[src/rtl/stream_demux2.sv]
// -----------------------------------------------------------------------------
// stream_demux2
//
// Purpose:
//   Routes a packetised valid/ready stream to one of two output ports. The
//   destination comes from `sel` on the head beat of each packet. It then stays
//   locked until the beat carrying in_last has been accepted. Each output port
//   is a single registered entry. A beat accepted at one edge is therefore
//   visible on the target port after that edge. A port whose entry drains while
//   it is refilled still moves one beat per cycle.
//
// Ports:
//   clk                      sole clock, rising edge
//   rst_n                    asynchronous active-low reset
//   sel                      destination select, used on packet head only
//   in_valid / in_ready      upstream handshake
//   in_data  [WIDTH-1:0]     upstream payload
//   in_last                  upstream end-of-packet marker
//   out0_valid / out0_ready  port-0 handshake
//   out0_data / out0_last    port-0 payload and end-of-packet marker
//   out1_*                   same as out0_* for port 1
//   busy                     high while a multi-beat packet is mid-route
//   pkt_cnt0 / pkt_cnt1      16-bit saturating count of packets leaving each
//                            port. These ports exist only when the macro
//                            STREAM_DEMUX2_PKT_COUNT_EN is defined.
//
// Configuration macro: STREAM_DEMUX2_PKT_COUNT_EN
// -----------------------------------------------------------------------------
module stream_demux2 #(
    parameter int WIDTH = 8
) (
    input  logic             clk,
    input  logic             rst_n,
    input  logic             sel,
    input  logic             in_valid,
    output logic             in_ready,
    input  logic [WIDTH-1:0] in_data,
    input  logic             in_last,
    output logic             out0_valid,
    input  logic             out0_ready,
    output logic [WIDTH-1:0] out0_data,
    output logic             out0_last,
    output logic             out1_valid,
    input  logic             out1_ready,
    output logic [WIDTH-1:0] out1_data,
    output logic             out1_last,
    output logic             busy
`ifdef STREAM_DEMUX2_PKT_COUNT_EN
    ,
    output logic [15:0]      pkt_cnt0,
    output logic [15:0]      pkt_cnt1
`endif
);

    typedef enum logic [1:0] {
        IDLE   = 2'd0,
        ROUTE0 = 2'd1,
        ROUTE1 = 2'd2
    } state_t;

    state_t state_q;
    state_t state_d;

    logic tgt;      // current target port
    logic accept;   // upstream beat transfers at the next edge

    // Per-port views, indexed by port number
    logic             port_ready [2];
    logic             port_valid [2];
    logic [WIDTH-1:0] port_data  [2];
    logic             port_last  [2];

    assign port_ready[0] = out0_ready;
    assign port_ready[1] = out1_ready;

    // Target selection and upstream handshake. Only the target port's
    // occupancy matters, so a stalled non-target port never blocks input.
    always_comb begin
        case (state_q)
            ROUTE0:  tgt = 1'b0;
            ROUTE1:  tgt = 1'b1;
            default: tgt = sel;
        endcase
        in_ready = rst_n && (!port_valid[tgt] || port_ready[tgt]);
        accept   = in_valid && in_ready;
    end

    // Packet-lock FSM: a head beat without in_last locks onto its port and the
    // accepted last beat releases it. Single-beat packets never leave IDLE.
    always_comb begin
        state_d = state_q;
        if (accept) begin
            if (in_last) begin
                state_d = IDLE;
            end else begin
                state_d = tgt ? ROUTE1 : ROUTE0;
            end
        end
    end

    always_ff @(posedge clk or negedge rst_n) begin
        if (!rst_n) begin
            state_q <= IDLE;
        end else begin
            state_q <= state_d;
        end
    end

    assign busy = (state_q != IDLE);

    // One registered entry per output port
    for (genvar gi = 0; gi < 2; gi++) begin : g_port
        localparam logic PORT = (gi == 1);

        logic             valid_q, valid_d;
        logic [WIDTH-1:0] data_q,  data_d;
        logic             last_q,  last_d;
        logic             pop;
        logic             push;

        always_comb begin
            pop     = valid_q && port_ready[gi];
            push    = accept && (tgt == PORT);
            valid_d = valid_q;
            data_d  = data_q;
            last_d  = last_q;
            if (pop) begin
                valid_d = 1'b0;
            end
            // Refill wins over drain so a drain and refill in the same cycle
            // keeps the entry full and sustains one beat per cycle.
            if (push) begin
                valid_d = 1'b1;
                data_d  = in_data;
                last_d  = in_last;
            end
        end

        always_ff @(posedge clk or negedge rst_n) begin
            if (!rst_n) begin
                valid_q <= 1'b0;
                data_q  <= '0;
                last_q  <= 1'b0;
            end else begin
                valid_q <= valid_d;
                data_q  <= data_d;
                last_q  <= last_d;
            end
        end

        assign port_valid[gi] = valid_q;
        assign port_data[gi]  = data_q;
        assign port_last[gi]  = last_q;
    end

    assign out0_valid = port_valid[0];
    assign out0_data  = port_data[0];
    assign out0_last  = port_last[0];
    assign out1_valid = port_valid[1];
    assign out1_data  = port_data[1];
    assign out1_last  = port_last[1];

`ifdef STREAM_DEMUX2_PKT_COUNT_EN
    logic [15:0] pkt_cnt [2];

    for (genvar gi = 0; gi < 2; gi++) begin : g_cnt
        logic [15:0] cnt_q, cnt_d;

        // Counts packets leaving the port (last beat handed downstream).
        // The count saturates instead of wrapping.
        always_comb begin
            cnt_d = cnt_q;
            if (port_valid[gi] && port_ready[gi] && port_last[gi] && (cnt_q != 16'hFFFF)) begin
                cnt_d = cnt_q + 16'd1;
            end
        end

        always_ff @(posedge clk or negedge rst_n) begin
            if (!rst_n) begin
                cnt_q <= 16'd0;
            end else begin
                cnt_q <= cnt_d;
            end
        end

        assign pkt_cnt[gi] = cnt_q;
    end

    assign pkt_cnt0 = pkt_cnt[0];
    assign pkt_cnt1 = pkt_cnt[1];
`endif

endmodule

[config.mk]
export PLATFORM = ihp-sg13g2
export DESIGN_NAME = stream_demux2
export DESIGN_NICKNAME = d
export VERILOG_FILES = /design/src/rtl/stream_demux2.sv
export SDC_FILE = /design/constraint.sdc
export NUM_CORES = 1
export LEC_CHECK = 0
export BUFFER_PORTS_ARGS = -buffer_cell sg13g2_buf_2
export CAP_MARGIN = 20
export CORE_AREA = 18 18 81 84
export CTS_CLUSTER_DIAMETER = 150
export DETAILED_ROUTE_END_ITERATION = 12
export DIE_AREA = 0 0 99 102
export GPL_TIMING_DRIVEN = 0
export HOLD_SLACK_MARGIN = 0.1
export MAX_ROUTING_LAYER = Metal4
export PLACE_DENSITY = 0.72
export SYNTH_ARGS = -nofsm -noshare
export SYNTH_HDL_FRONTEND = slang
export SYNTH_SLANG_ARGS = --single-unit
export TNS_END_PERCENT = 100
[constraint.sdc]
create_clock -name clk -period 1.2 [get_ports clk]
set_input_delay 0 -clock clk [delete_from_list [all_inputs] [get_ports clk]]
set_output_delay 0 -clock clk [all_outputs]
set_load 0.01 [all_outputs]
[ihp-sg13g2_excerpts/config.mk]
# Excerpt of ihp-sg13g2/config.mk
# A value set with ?= is a default, which the design's own settings replace.
export DONT_USE_CELLS += \
sg13g2_lgcp_1 \
sg13g2_sighold \
sg13g2_slgcp_1 \
sg13g2_dfrbp_2
export MIN_ROUTING_LAYER    ?= Metal2
export MAX_ROUTING_LAYER    ?= Metal5
[ihp-sg13g2_excerpts/tech.lef]
# Excerpt of ihp-sg13g2/lef/sg13g2_tech.lef
LAYER Metal2
  TYPE ROUTING ;
  DIRECTION VERTICAL ;
  PITCH 0.48 ;
  WIDTH 0.20 ;
END Metal2
LAYER Metal3
  TYPE ROUTING ;
  DIRECTION HORIZONTAL ;
  PITCH 0.42 ;
  WIDTH 0.20 ;
END Metal3
LAYER Metal4
  TYPE ROUTING ;
  DIRECTION VERTICAL ;
  PITCH 0.48 ;
  WIDTH 0.20 ;
END Metal4
LAYER Metal5
  TYPE ROUTING ;
  DIRECTION HORIZONTAL ;
  PITCH 0.42 ;
  WIDTH 0.20 ;
END Metal5
# Excerpt of ihp-sg13g2/lef/sg13g2_stdcell.lef
SITE CoreSite
  CLASS CORE ;
  SIZE 0.48 BY 3.78 ;
END CoreSite
[ihp-sg13g2_excerpts/setRC.tcl]
# Excerpt of ihp-sg13g2/setRC.tcl
# kohm/um and pF/um, for estimates until the routed wires are extracted.
set_layer_rc -layer Metal2 -resistance 2.53519E-03 -capacitance 1.69121E-04
set_layer_rc -layer Metal3 -resistance 1.54329E-03 -capacitance 1.82832E-04
set_layer_rc -layer Metal4 -resistance 6.31424E-04 -capacitance 1.66454E-04
set_layer_rc -layer Metal5 -resistance 6.84051E-04 -capacitance 8.57431E-05
set_wire_rc -signal -resistance 2.07259E-03 -capacitance 1.73072E-04
set_wire_rc -clock -resistance 2.48603E-03 -capacitance 1.44812E-04
[ihp-sg13g2_excerpts/cells.lib]
/* Parts of the Liberty data used for synthesis and timing (excerpt, values as in the source). It
   holds, for a selection of cell families, the type with the most instances after synthesis of run
   1. Some cells of the worst setup path after synthesis of run 1 are included. Delay tables are
   given for some arcs of that path, cut to the rows and columns near its slews and loads. Of an
   arc's conditions, only those that set its delay on the path are kept. Everything else is left
   out. */
/* ihp-sg13g2/lib/sg13g2_stdcell_typ_1p20V_25C.lib */
library (sg13g2_stdcell_typ_1p20V_25C) {
  delay_model : table_lookup;
  capacitive_load_unit (1,pf);
  leakage_power_unit : "1pW";
  time_unit : "1ns";
  voltage_unit : "1V";
  nom_temperature : 25;
  nom_voltage : 1.2;
  operating_conditions (sg13g2_stdcell_typ_1p20V_25C) {
    process : 1;
    temperature : 25;
    voltage : 1.2;
  }
  lu_table_template (TIMING_DELAY_7x7ds1) {
    variable_1 : input_net_transition;
    variable_2 : total_output_net_capacitance;
  }
  cell (sg13g2_a21oi_1) {
    area : 9.072;
    cell_leakage_power : 114.477;
    pin (Y) {
      direction : "output";
      function : "!((A1*A2)+B1)";
    }
    pin (A1) {
      direction : "input";
      capacitance : 0.00301392;
    }
    pin (A2) {
      direction : "input";
      capacitance : 0.00304949;
    }
    pin (B1) {
      direction : "input";
      capacitance : 0.00287829;
    }
  }
  cell (sg13g2_buf_4) {
    area : 14.5152;
    pin (X) {
      direction : "output";
      function : "A";
      timing () {
        related_pin : "A";
        timing_sense : positive_unate;
        timing_type : combinational;
        cell_fall (TIMING_DELAY_7x7ds1) {
          index_1 ("0.0186, 0.0966");
          index_2 ("0.001, 0.0936");
          values ( \
            "0.0624446, 0.126646", \
            "0.0998451, 0.165055" \
          );
        }
      }
    }
    pin (A) {
      direction : "input";
      capacitance : 0.00370215;
    }
  }
  cell (sg13g2_dfrbpq_1) {
    area : 48.9888;
    cell_leakage_power : 510.516;
    pin (Q) {
      direction : "output";
      function : "IQ";
      timing () {
        related_pin : "CLK";
        timing_sense : non_unate;
        timing_type : rising_edge;
        cell_fall (TIMING_DELAY_7x7ds1) {
          index_1 ("0.0186, 0.0966");
          index_2 ("0.001, 0.0234");
          values ( \
            "0.154285, 0.209118", \
            "0.191894, 0.246853" \
          );
        }
      }
    }
    pin (CLK) {
      direction : "input";
      capacitance : 0.00276968;
    }
    pin (D) {
      direction : "input";
      capacitance : 0.00141962;
    }
    pin (RESET_B) {
      direction : "input";
      capacitance : 0.00508666;
    }
    ff (IQ,IQN) {
      clear : "RESET_B'";
      clocked_on : "CLK";
      next_state : "D";
    }
  }
  cell (sg13g2_mux2_1) {
    area : 18.144;
    cell_leakage_power : 246.339;
    pin (X) {
      direction : "output";
      function : "(!S*A0)+(S*A1)";
      timing () {
        related_pin : "S";
        timing_sense : negative_unate;
        timing_type : combinational;
        when : "(A0 * !A1)";
        cell_fall (TIMING_DELAY_7x7ds1) {
          index_1 ("0.0966, 0.174");
          index_2 ("0.001, 0.0234");
          values ( \
            "0.171992, 0.237997", \
            "0.193266, 0.259153" \
          );
        }
      }
    }
    pin (A0) {
      direction : "input";
      capacitance : 0.00278055;
    }
    pin (A1) {
      direction : "input";
      capacitance : 0.00288461;
    }
    pin (S) {
      direction : "input";
      capacitance : 0.00505031;
    }
  }
  cell (sg13g2_nor2_2) {
    area : 10.8864;
    pin (Y) {
      direction : "output";
      function : "!(A+B)";
      timing () {
        related_pin : "B";
        timing_sense : negative_unate;
        timing_type : combinational;
        cell_rise (TIMING_DELAY_7x7ds1) {
          index_1 ("0.0186, 0.0966");
          index_2 ("0.001, 0.0234");
          values ( \
            "0.0310609, 0.0993172", \
            "0.0515849, 0.133242" \
          );
        }
      }
    }
    pin (A) {
      direction : "input";
      capacitance : 0.00580332;
    }
    pin (B) {
      direction : "input";
      capacitance : 0.00560432;
    }
  }
  cell (sg13g2_nor2b_1) {
    area : 9.072;
    cell_leakage_power : 130.258;
    pin (Y) {
      direction : "output";
      function : "!(A+!B_N)";
    }
    pin (A) {
      direction : "input";
      capacitance : 0.00292348;
    }
    pin (B_N) {
      direction : "input";
      capacitance : 0.00226593;
    }
  }
  cell (sg13g2_o21ai_1) {
    area : 9.072;
    cell_leakage_power : 126.64;
    pin (Y) {
      direction : "output";
      function : "!((A1+A2)*B1)";
      timing () {
        related_pin : "A2";
        timing_sense : negative_unate;
        timing_type : combinational;
        cell_fall (TIMING_DELAY_7x7ds1) {
          index_1 ("0.0186, 0.0966, 0.174");
          index_2 ("0.001, 0.0234");
          values ( \
            "0.0393224, 0.133673", \
            "0.0625656, 0.168741", \
            "0.0752713, 0.197652" \
          );
        }
      }
    }
    pin (A1) {
      direction : "input";
      capacitance : 0.00337155;
    }
    pin (A2) {
      direction : "input";
      capacitance : 0.0033406;
    }
    pin (B1) {
      direction : "input";
      capacitance : 0.00320963;
    }
  }
}
### Use of the excerpt's cells after synthesis of run 1

Instances and area
* dfrbpq_1: number 22, area of all instances 1077.8 um^2
* mux2_1: number 18, area of all instances 326.6 um^2
* o21ai_1: number 5, area of all instances 45.4 um^2
* a21oi_1: number 3, area of all instances 27.2 um^2
* nor2b_1: number 3, area of all instances 27.2 um^2
* buf_4: number 2, area of all instances 29.0 um^2
* nor2_2: number 1, area of all instances 10.9 um^2
* other types (10): number 15, area of all instances 145.2 um^2
* all cells: number 69, area of all instances 1689.2 um^2

### Slew, load and delay along the worst setup path after synthesis of run 1

No wires, ideal clock.

* kind: register -> register
* launch clock arrival: 0.0000 ns

Arc by arc
* dfrbpq_1: pins CLK to Q, transitions rise to fall, input slew 0.0000 ns, fanout 5, load capacitance 0.0167 pF, cell delay 0.1838 ns
* nor2_2: pins B to Y, transitions fall to rise, input slew 0.0595 ns, fanout 1, load capacitance 0.0035 pF, cell delay 0.0503 ns
* o21ai_1: pins A2 to Y, transitions rise to fall, input slew 0.0405 ns, fanout 1, load capacitance 0.0036 pF, cell delay 0.0570 ns
* buf_4: pins A to X, transitions fall to fall, input slew 0.0450 ns, fanout 8, load capacitance 0.0239 pF, cell delay 0.0911 ns
* nor3_1: pins A to Y, transitions fall to rise, input slew 0.0338 ns, fanout 1, load capacitance 0.0027 pF, cell delay 0.0966 ns
* buf_2: pins A to X, transitions rise to rise, input slew 0.0862 ns, fanout 9, load capacitance 0.0459 pF, cell delay 0.1582 ns
* mux2_1: pins S to X, transitions rise to fall, input slew 0.1027 ns, fanout 1, load capacitance 0.0014 pF, cell delay 0.1749 ns

* arrival: 0.8118 ns
* data required time: 1.0782 ns
* slack: 0.2664 ns

==> impl_metrics.tcl, run 1 <==
set metrics [dict create \
    path_max_fanout 8 \
    cp_data_arrival_time_ns 1.19 \
    synth_top_area_share_pct 63.8 \
    crit_required_ns 1.28 \
    yosys_warnings 1 \
    antenna_found_initial 0 \
    drtPass1Iterations 4 \
    relSlewSlack_pct 91.3 \
    rsz0062_at_grt "no" \
    r2r-end "out0_data[6]$_DFFE_PN0P_" \
    cts_sinks 22 \
    area_delta_synth_final_pct 38.2 \
    cap_violations 0 \
    grtUsageTotal_pct 6.70 \
    num_vias 709 \
    grt-ovfl-total 0 \
    avgViaCountPerCell 5.41 \
    finalNonFillerCells 131 \
    placed_area_um2 2070 \
    path_class "reg2reg" \
    multi_input_comb_area_um2 568 \
    period_share_pct 92.2 \
    ys_dominant_reg_cell "dfrbpq_1" \
    ys_top_cells_by_count "22 x dfrbpq_1, 18 x mux2_1, 5 x o21ai_1" \
    numCtsBuffers 5 \
    insertion_delay_ns 0.20 \
    syn-num-nets 84 \
    cts_tree "built" \
    status "complete, no violations" \
    min-delay-path-class "in2reg" \
    hold_violations 0 \
    start_kind "flip-flop" \
    fmax_ghz 0.904 \
    finalWeightedCongestion 0.590 \
    grt_max_degree 9 \
    setup_ws_ns 0.0941 \
    drive_gt1_share_pct 37.4 \
    synth_area_leader_cell "dfrbpq_1" \
    fanout_violations 0 \
    nWellTaps 0 \
    core_um2 4010 \
    fillers 217 \
    syn_avg_cell_area_um2 24.5 \
    finalMaxSlewViolations 0 \
    clkSlewWorstSetupHoldPaths_ns 0.06 \
    worstReg2RegStart "state_q[1]$_DFFE_PN0P_" \
    synth_area_leaders "dfrbpq_1 64%, mux2_1 19%, o21ai_1 2.7%" \
    grt_pass1_wl_um 5100 \
    synthCells 69 \
    holdPathStages 5 \
    setup_viol 0 \
    p_leak_uw 0.120 \
    yosysMostFrequentCell "dfrbpq_1" \
    p_per_area_nw_per_um2 1080 \
    stdcell_area_um2 2340 \
    rr_worst_depth 7 \
    htree_levels 2 \
    dp.cells 112 \
    port_buffers 36 \
    dp_slack_ns -0.219 \
    worstHoldEndpoint "out0_valid$_DFFE_PN0P_" \
    end_kind "flip-flop" \
    diodes 0 \
    start_util_pct 42.1 \
    finish.utilization_pct 58.2 \
    ir_worst_vdd_mv 2.43 \
    min_period_ns 1.11 \
    seq_area_frac_synth_pct 63.8 \
    r2r_setup_slack_ns 0.09 \
    die_x_um 99 \
    ys_ff_latch 22 \
    seq_area_um2 1080 \
    num_rows 17 \
    pin_count 37 \
    grt_pass1_vias 745 \
    dp_hpwl_um 2520 \
    wl_um 3360 \
    nets 146 \
    die_y_um 102 \
    synth_cell_types 17 \
    post_drt_wl_per_cell_um 25.6 \
    ant_nets 0 \
    cts_root_buffer "buf_2" \
    power_uw 2520 \
    dieArea_um2 10100 \
    netlist_area_um2 1690 \
    worst_pin_slew_ns 0.219 \
    hp-start "sel" \
    cts_buffer_depth 2 \
    drt_iter0_markers 26 \
    clock_skew_ns 0.00703 \
    post-route-drc-count 0 \
]
how the worst max path moves through the flow:
stage / start / to / slack (ns) / cells after the start
2_1_floorplan: state_q[1]$_DFFE_PN0P_ / out0_data[0]$_DFFE_PN0P_ / 0.27 / 6
3_3_place_gp: rst_n / out0_data[4]$_DFFE_PN0P_ / 0.04 / 5
3_5_place_dp: rst_n / out0_data[3]$_DFFE_PN0P_ / -0.22 / 8
4_1_cts: state_q[1]$_DFFE_PN0P_ / out1_data[1]$_DFFE_PN0P_ / 0.01 / 7
5_1_grt: state_q[1]$_DFFE_PN0P_ / out0_data[0]$_DFFE_PN0P_ / 0.02 / 7
6_report: state_q[1]$_DFFE_PN0P_ / out0_data[6]$_DFFE_PN0P_ / 0.09 / 7
placed cells by master (no fill, tap or decap), types with 2 or more instances in the layout:
cell | netlist | layout
buf_2 | 1 | 42
dfrbpq_1 | 22 | 21
mux2_1 | 18 | 18
dlygate4sd3_1 | 0 | 12
o21ai_1 | 5 | 5
buf_1 | 0 | 5
buf_4 | 2 | 4
nand2_1 | 3 | 3
nor2b_1 | 3 | 3
a21oi_1 | 3 | 3
inv_1 | 1 | 3
nand2b_1 | 2 | 2
nor3_1 | 2 | 2
a21o_1 | 2 | 2
layout make-up:
class                   instances  share of cell area (%)
inverters                       1                   0.233
flip-flops and latches         22                    46.2
clock inverters                 2                   0.466
multi-input cells              43                    24.3
clock buffers                   5                    1.94
plain buffers                   3                    1.63
repair buffers                 55                    25.2
layer usage:
metal	wire length, µm	track usage [%]	vias up	part of all wire, %
Metal3	1240	6.47	4	37
Metal5	0	-	-	0
Metal1	-	-	383	-
Metal4	4	0	0	0.12
Metal2	2120	13.7	322	63
sequential cells by signal (all words and copies together), names as in the netlist:
name / flops
state_q: 2
out0_data: 8
out1_last: 1
out1_valid: 1
out1_data: 8
out0_last: 1
out0_valid: 1
report_power, final:
| group | switching [µW] | internal (µW) |
|---|---|---|
| logic | 290 | 423 |
| clock network | 152 | 88.3 |
| registers | 119 | 1440 |
what timing repair did:
item                                    4_1_cts  5_1_grt
endpoints found under the setup margin       16       16
setup buffers                                 0        0
gates resized for setup                       2        3
hold endpoints to repair                     21        0
hold buffers                                 12        0
worst max-delay path: stages, from the launching register on:
cell	delay, ns
dfrbpq_2	0.22
nor2_2	0.05
o21ai_1	0.06
buf_4	0.10
nor3_1	0.14
buf_2	0.13
buf_4	0.13
mux2_1	0.17
cells by family (layout without fill, tap and decap cells):
kind of cell           after synthesis  after routing  synth area share [%]
buffers and inverters                4             66                  2.58
AOI/OAI and AO/OA                   10             10                  5.80
DFF                                 22             22                  63.8
and+or+nand+nor                     15             15                  8.49
muxes                               18             18                  19.3
metrics by stage:
step                hold WS (ns)  setup TNS, ns
floorplan                 0.0709              0
global placement           0.196              0
global route               0.184              0
detailed placement         0.200          -1.91
finish                     0.180              0
CTS                        0.172              0
Power figures use the tool's default switching activity.
==> inputs of run 2 (changes only) <==
--- a/config.mk
+++ b/config.mk
@@ -5,6 +5,7 @@
 export SDC_FILE = /design/constraint.sdc
 export NUM_CORES = 1
 export LEC_CHECK = 0
+export ABC_AREA = 1
 export BUFFER_PORTS_ARGS = -buffer_cell sg13g2_buf_2
 export CAP_MARGIN = 20
 export CORE_AREA = 18 18 81 84
@@ -14,7 +15,8 @@
 export GPL_TIMING_DRIVEN = 0
 export HOLD_SLACK_MARGIN = 0.1
 export MAX_ROUTING_LAYER = Metal4
-export PLACE_DENSITY = 0.72
+export PLACE_DENSITY = 0.73
+export SLEW_MARGIN = 20
 export SYNTH_ARGS = -nofsm -noshare
 export SYNTH_HDL_FRONTEND = slang
 export SYNTH_SLANG_ARGS = --single-unit
==> impl_metrics.tcl, run 2 <==
set metrics [dict create \
    min-delay-path-class "in2reg" \
    ys_top_cells_by_count "23 x nand2_1, 22 x dfrbpq_1, 12 x nand3_1" \
    synth_area_leader_cell "dfrbpq_1" \
    crit_required_ns 1.29 \
    finalMaxSlewViolations 0 \
    cts_root_buffer "buf_2" \
    yosys_warnings 1 \
    port_buffers 36 \
    period_share_pct 92.6 \
    synth_top_area_share_pct 62.1 \
    drtPass1Iterations 4 \
    end_kind "flip-flop" \
    grt-ovfl-total 0 \
    cp_data_arrival_time_ns 1.20 \
    drive_gt1_share_pct 35.9 \
    layout_commonest_cell "buf_2" \
    drt_iter0_markers 41 \
    post_drt_wl_per_cell_um 23.1 \
    grt_pass1_wl_um 5580 \
    setup_ws_ns 0.0884 \
    min_period_ns 1.11 \
    mostFrequentLayoutCells "43 x buf_2, 22 x nand2_1, 21 x dfrbpq_1" \
    path_class "reg2reg" \
    clock_skew_ns 0.0108 \
    die_y_um 102 \
    num_rows 17 \
    seq_area_frac_synth_pct 62.1 \
    synth_cell_types 17 \
    area_delta_synth_final_pct 39.3 \
    p_leak_uw 0.117 \
    die_x_um 99 \
    start_util_pct 43.3 \
    wl_metal3_um 1610 \
    antenna_found_initial 0 \
    crit_path_start "state_q[1]$_DFFE_PN0P_" \
    hp-start "sel" \
    netlist_area_um2 1730 \
    pin_count 37 \
    dp_hpwl_um 2640 \
    power_uw 2180 \
    insertion_delay_ns 0.21 \
    nWellTaps 0 \
    cts_sinks 22 \
    ys_ff_latch 22 \
    status "complete, no violations" \
    cts_buffer_depth 2 \
    setup_viol 0 \
    cap_violations 0 \
    avgViaCountPerCell 5.06 \
    finalWeightedCongestion 0.657 \
    ant_nets 0 \
    cts_tree "built" \
    num_vias 789 \
    p_per_area_nw_per_um2 901 \
    relSlewSlack_pct 90.3 \
    clkSlewWorstSetupHoldPaths_ns 0.07 \
    numCtsBuffers 5 \
    htree_levels 2 \
    ir_worst_vdd_mv 7.93 \
    metal2_length_um 1990 \
    start_kind "flip-flop" \
    whs_ns 0.198 \
    fanout_violations 0 \
    worst_pin_slew_ns 0.243 \
    worstReg2RegStart "state_q[1]$_DFFE_PN0P_" \
    dieArea_um2 10100 \
    dr_wl_metal4_um 0 \
    dp_slack_ns -0.125 \
    grt_pass1_vias 897 \
    wl_um 3600 \
    hold_violations 0 \
    diodes 0 \
    yosysMostFrequentCell "nand2_1" \
    grt_max_degree 9 \
    grtUsageTotal_pct 7.21 \
    synth_area_leaders "dfrbpq_1 62%, nand2_1 9.6%, mux2_1 8.4%" \
    nets 171 \
    ys_dominant_reg_cell "dfrbpq_1" \
    syn_avg_cell_area_um2 19.5 \
    path_max_fanout 8 \
    core_um2 4010 \
    syn-num-nets 104 \
    fmax_ghz 0.900 \
    synthCells 89 \
    post-route-drc-count 0 \
]
==> run 2: cell types whose count changed after synthesis, moves of 2 or more <==
cell	previous run	this run
nand2b_1	2	4
nor3_1	2	0
nand3_1	0	12
nand2_1	3	23
a21oi_1	3	0
nor2b_1	3	1
mux2_1	18	8
o21ai_1	5	2
a21o_1	2	0
inv_2	0	2
inv_1	1	3
nand2_2	0	3
==> run 2: cell type report <==
| class | count | area, µm² |
|---|---|---|
| buffer | 4 | 45.4 |
| clock buffer | 5 | 45.4 |
| clock inverter | 2 | 10.9 |
| fill | 219 | 1590 |
| inverter | 5 | 30.8 |
| multi-input combinational | 58 | 584 |
| sequential | 22 | 1080 |
| timing repair buffer | 60 | 621 |
==> run 2: report_power, final <==
group          switching, µW  internal, µW
sequential              82.2          1320
clock                    162          88.4
combinational            245           282
total                    489          1690
==> run 2: logic make-up after synthesis <==
logic type / Yosys count / synth area share [%]
simple gates: 48 / 24.1
buf+inv: 9 / 4.39
compound gates: 2 / 1.05
mux: 8 / 8.37
flops: 22 / 62.1
==> run 2: worst paths after layout <==
kind,end,slack (ns),cells after the start
setup / recovery,out1_data[0]$_DFFE_PN0P_,0.09,10
hold / removal,state_q[0]$_DFFE_PN0P_,0.20,7
setup reg to reg,out1_data[0]$_DFFE_PN0P_,0.09,10
hold reg to reg,out1_data[2]$_DFFE_PN0P_,0.29,2
max in group asynchronous,out1_data[3]$_DFFE_PN0P_,0.69,3
min in group asynchronous,out1_data[1]$_DFFE_PN0P_,0.22,3
==> run 2: metal layers <==
layer	share of wire, %	track usage (%)	up-vias
Metal1	-	-	439
Metal2	55	12.6	350
Metal3	45	8.66	0
Metal4	0	0	0
Metal5	0	-	-
==> run 2: stage by stage <==
| step | cell area [µm²] | instances | util [%] | setup TNS, ns |
|---|---|---|---|---|
| detailed placement | 2120 | 133 | 52.9 | -1.51 |
| finish | 2420 | 156 | 60.3 | 0 |
| floorplan | 1730 | 89 | - | 0 |
| global route | 2420 | 156 | 60.3 | -0.0521 |
| CTS | 2370 | 152 | 59.2 | 0 |
| global placement | 2060 | 125 | 51.4 | 0 |
==> run 2: repair_timing <==
action	in CTS	in global routing
endpoints found under the setup margin	2	15
pin swaps	0	1
hold buffers	12	1
gates cloned	0	0
endpoints found under the hold margin	22	3
setup buffers	0	3
gates resized for setup	1	2
==> run 2: worst max-delay path, cell delays in order (launching register included) <==
cell	delay, ns
dfrbpq_2	0.23
nand2_2	0.06
nand2_2	0.04
nand2_2	0.05
inv_2	0.04
nor2_2	0.05
nor3_2	0.13
buf_4	0.13
buf_2	0.12
nand3_1	0.08
nand2_1	0.05
==> inputs of run 3 (changes only) <==
--- a/config.mk
+++ b/config.mk
@@ -5,17 +5,16 @@
 export SDC_FILE = /design/constraint.sdc
 export NUM_CORES = 1
 export LEC_CHECK = 0
-export ABC_AREA = 1
+export ABC_AREA = 0
 export BUFFER_PORTS_ARGS = -buffer_cell sg13g2_buf_2
 export CAP_MARGIN = 20
 export CORE_AREA = 18 18 81 84
 export CTS_CLUSTER_DIAMETER = 150
 export DETAILED_ROUTE_END_ITERATION = 12
 export DIE_AREA = 0 0 99 102
-export GPL_TIMING_DRIVEN = 0
 export HOLD_SLACK_MARGIN = 0.1
 export MAX_ROUTING_LAYER = Metal4
-export PLACE_DENSITY = 0.73
+export PLACE_DENSITY = 0.72
 export SLEW_MARGIN = 20
 export SYNTH_ARGS = -nofsm -noshare
 export SYNTH_HDL_FRONTEND = slang
==> impl_metrics.tcl, run 3 (synthesis gave the netlist of run 1 again) <==
set metrics [dict create \
    crit_required_ns 1.20 \
    seq_area_um2 1080 \
    post-route-drc-count 0 \
    relSlewSlack_pct 91.2 \
    finalWeightedCongestion 0.569 \
    r2r_setup_slack_ns 0.13 \
    maxUsedRoutingLayer "Metal4" \
    layout_commonest_cell "buf_2" \
    grt-ovfl-total 0 \
    dieArea_um2 10100 \
    start_util_pct 42.1 \
    drtPass1Iterations 4 \
    setup_tns_ns 0 \
    fillers 211 \
    numCtsBuffers 5 \
    path_max_fanout 8 \
    clkSlewWorstSetupHoldPaths_ns 0.06 \
    num_vias 718 \
    setup_viol 0 \
    cap_violations 0 \
    worst_pin_slew_ns 0.222 \
    r2r-end "out1_data[7]$_DFFE_PN0P_" \
    num_rows 17 \
    worstReg2RegStart "state_q[1]$_DFFE_PN0P_" \
    cts_sinks 22 \
    drive_gt1_share_pct 33.6 \
    antenna_found_initial 0 \
    htree_levels 2 \
    metal2_length_um 2010 \
    grt_pass1_wl_um 5270 \
    drt_iter0_markers 57 \
    diodes 0 \
    ir_worst_vdd_mv 9.09 \
    finalNonFillerCells 131 \
    period_share_pct 90.3 \
    fanout_violations 0 \
    dp_hpwl_um 2620 \
    nWellTaps 0 \
    crit_path_end "in_ready" \
    rsz0062_at_grt "no" \
    status "complete, no violations" \
    p_leak_uw 0.123 \
    core_um2 4010 \
    port_buffers 36 \
    clock_skew_ns 0.00293 \
    multi_input_comb_area_um2 568 \
    insertion_delay_ns 0.19 \
    ant_nets 0 \
    die_y_um 102 \
    mostFrequentLayoutCells "42 x buf_2, 22 x dfrbpq_1, 18 x mux2_1" \
    cp_data_arrival_time_ns 1.08 \
    dr_wl_metal4_um 177 \
    end_kind "primary output" \
    finalMaxSlewViolations 0 \
    p_per_area_nw_per_um2 1070 \
    hold_violations 0 \
    grtUsageTotal_pct 7.00 \
    grt_pass1_vias 773 \
    min_period_ns 1.08 \
    cts_root_buffer "buf_2" \
    grt_max_degree 9 \
    rr_worst_depth 5 \
    nets 146 \
    wl_um 3420 \
    fmax_ghz 0.923 \
    crit_path_start "rst_n" \
    area_delta_synth_final_pct 37.5 \
    dp.cells 110 \
    avgViaCountPerCell 5.48 \
    pin_count 37 \
    hp-start "sel" \
    min-delay-path-class "in2reg" \
    whs_ns 0.176 \
    path_class "in2out" \
    cts_tree "built" \
    finish.utilization_pct 57.9 \
    start_kind "primary input" \
    cts_buffer_depth 2 \
    wl_metal3_um 1240 \
    die_x_um 99 \
    post_drt_wl_per_cell_um 26.1 \
]
-- run 3: changes by cell type in the layout (fill, tap and decap cells not counted), sizes merged, moves of 2 or more --
cell    change
nand3      -12
buf         -7
nor2b       +2
a21o        +2
nand2      -23
mux2       +10
a21oi       +3
inv         -4
nand2b      -3
o21ai       +3
-- run 3: metrics by stage --
stage	cell area [µm²]	setup WS (ns)	total power, µW
floorplan	1690	0.266	1910
global placement	2040	0.199	2240
detailed placement	2040	0.157	2260
CTS	2320	0.0216	2510
global route	2320	0.00638	2620
finish	2320	0.116	2490
-- run 3: final cells by class --
cell class              instances  area share (%)
multi-input cells              43            24.5
clock inverters                 2           0.469
flip-flops and latches         22            46.4
repair buffers                 58            26.5
clock buffers                   5            1.95
inverters                       1           0.234
-- run 3: worst min path at each step --
stage                          endpoint  cells after the start
3_5_place_dp   out0_data[5]$_DFFE_PN0P_                      2
4_1_cts          state_q[1]$_DFFE_PN0P_                      5
6_report         state_q[1]$_DFFE_PN0P_                      5
5_1_grt          state_q[1]$_DFFE_PN0P_                      5
3_3_place_gp   out0_data[2]$_DFFE_PN0P_                      2
2_1_floorplan                  in_ready                      2
-- run 3: repair_timing --
item                                    CTS  global route
hold buffers                             14             0
setup buffers                             0             0
endpoints found under the setup margin    0             1
endpoints found under the hold margin    23             0
resized for setup                         0             1
-- run 3: metal layers --
metal / global-route usage (%) / vias up
Metal3: 6.61 / 20
Metal1: - / 382
Metal4: 0 / 0
Metal5: - / -
Metal2: 14.5 / 316
-- run 3: power breakdown --
group          internal, µW  switching (µW)  total, µW
logic                   407             286        694
clock network          88.3             152        240
registers              1440             116       1560
-- run 3: critical path, stage by stage --
cell and delay [ns]:
dlygate4sd3_1 0.35, buf_2 0.10, buf_1 0.19, buf_2 0.19, o21ai_1 0.08, a21oi_1 0.08
buf_2 0.10
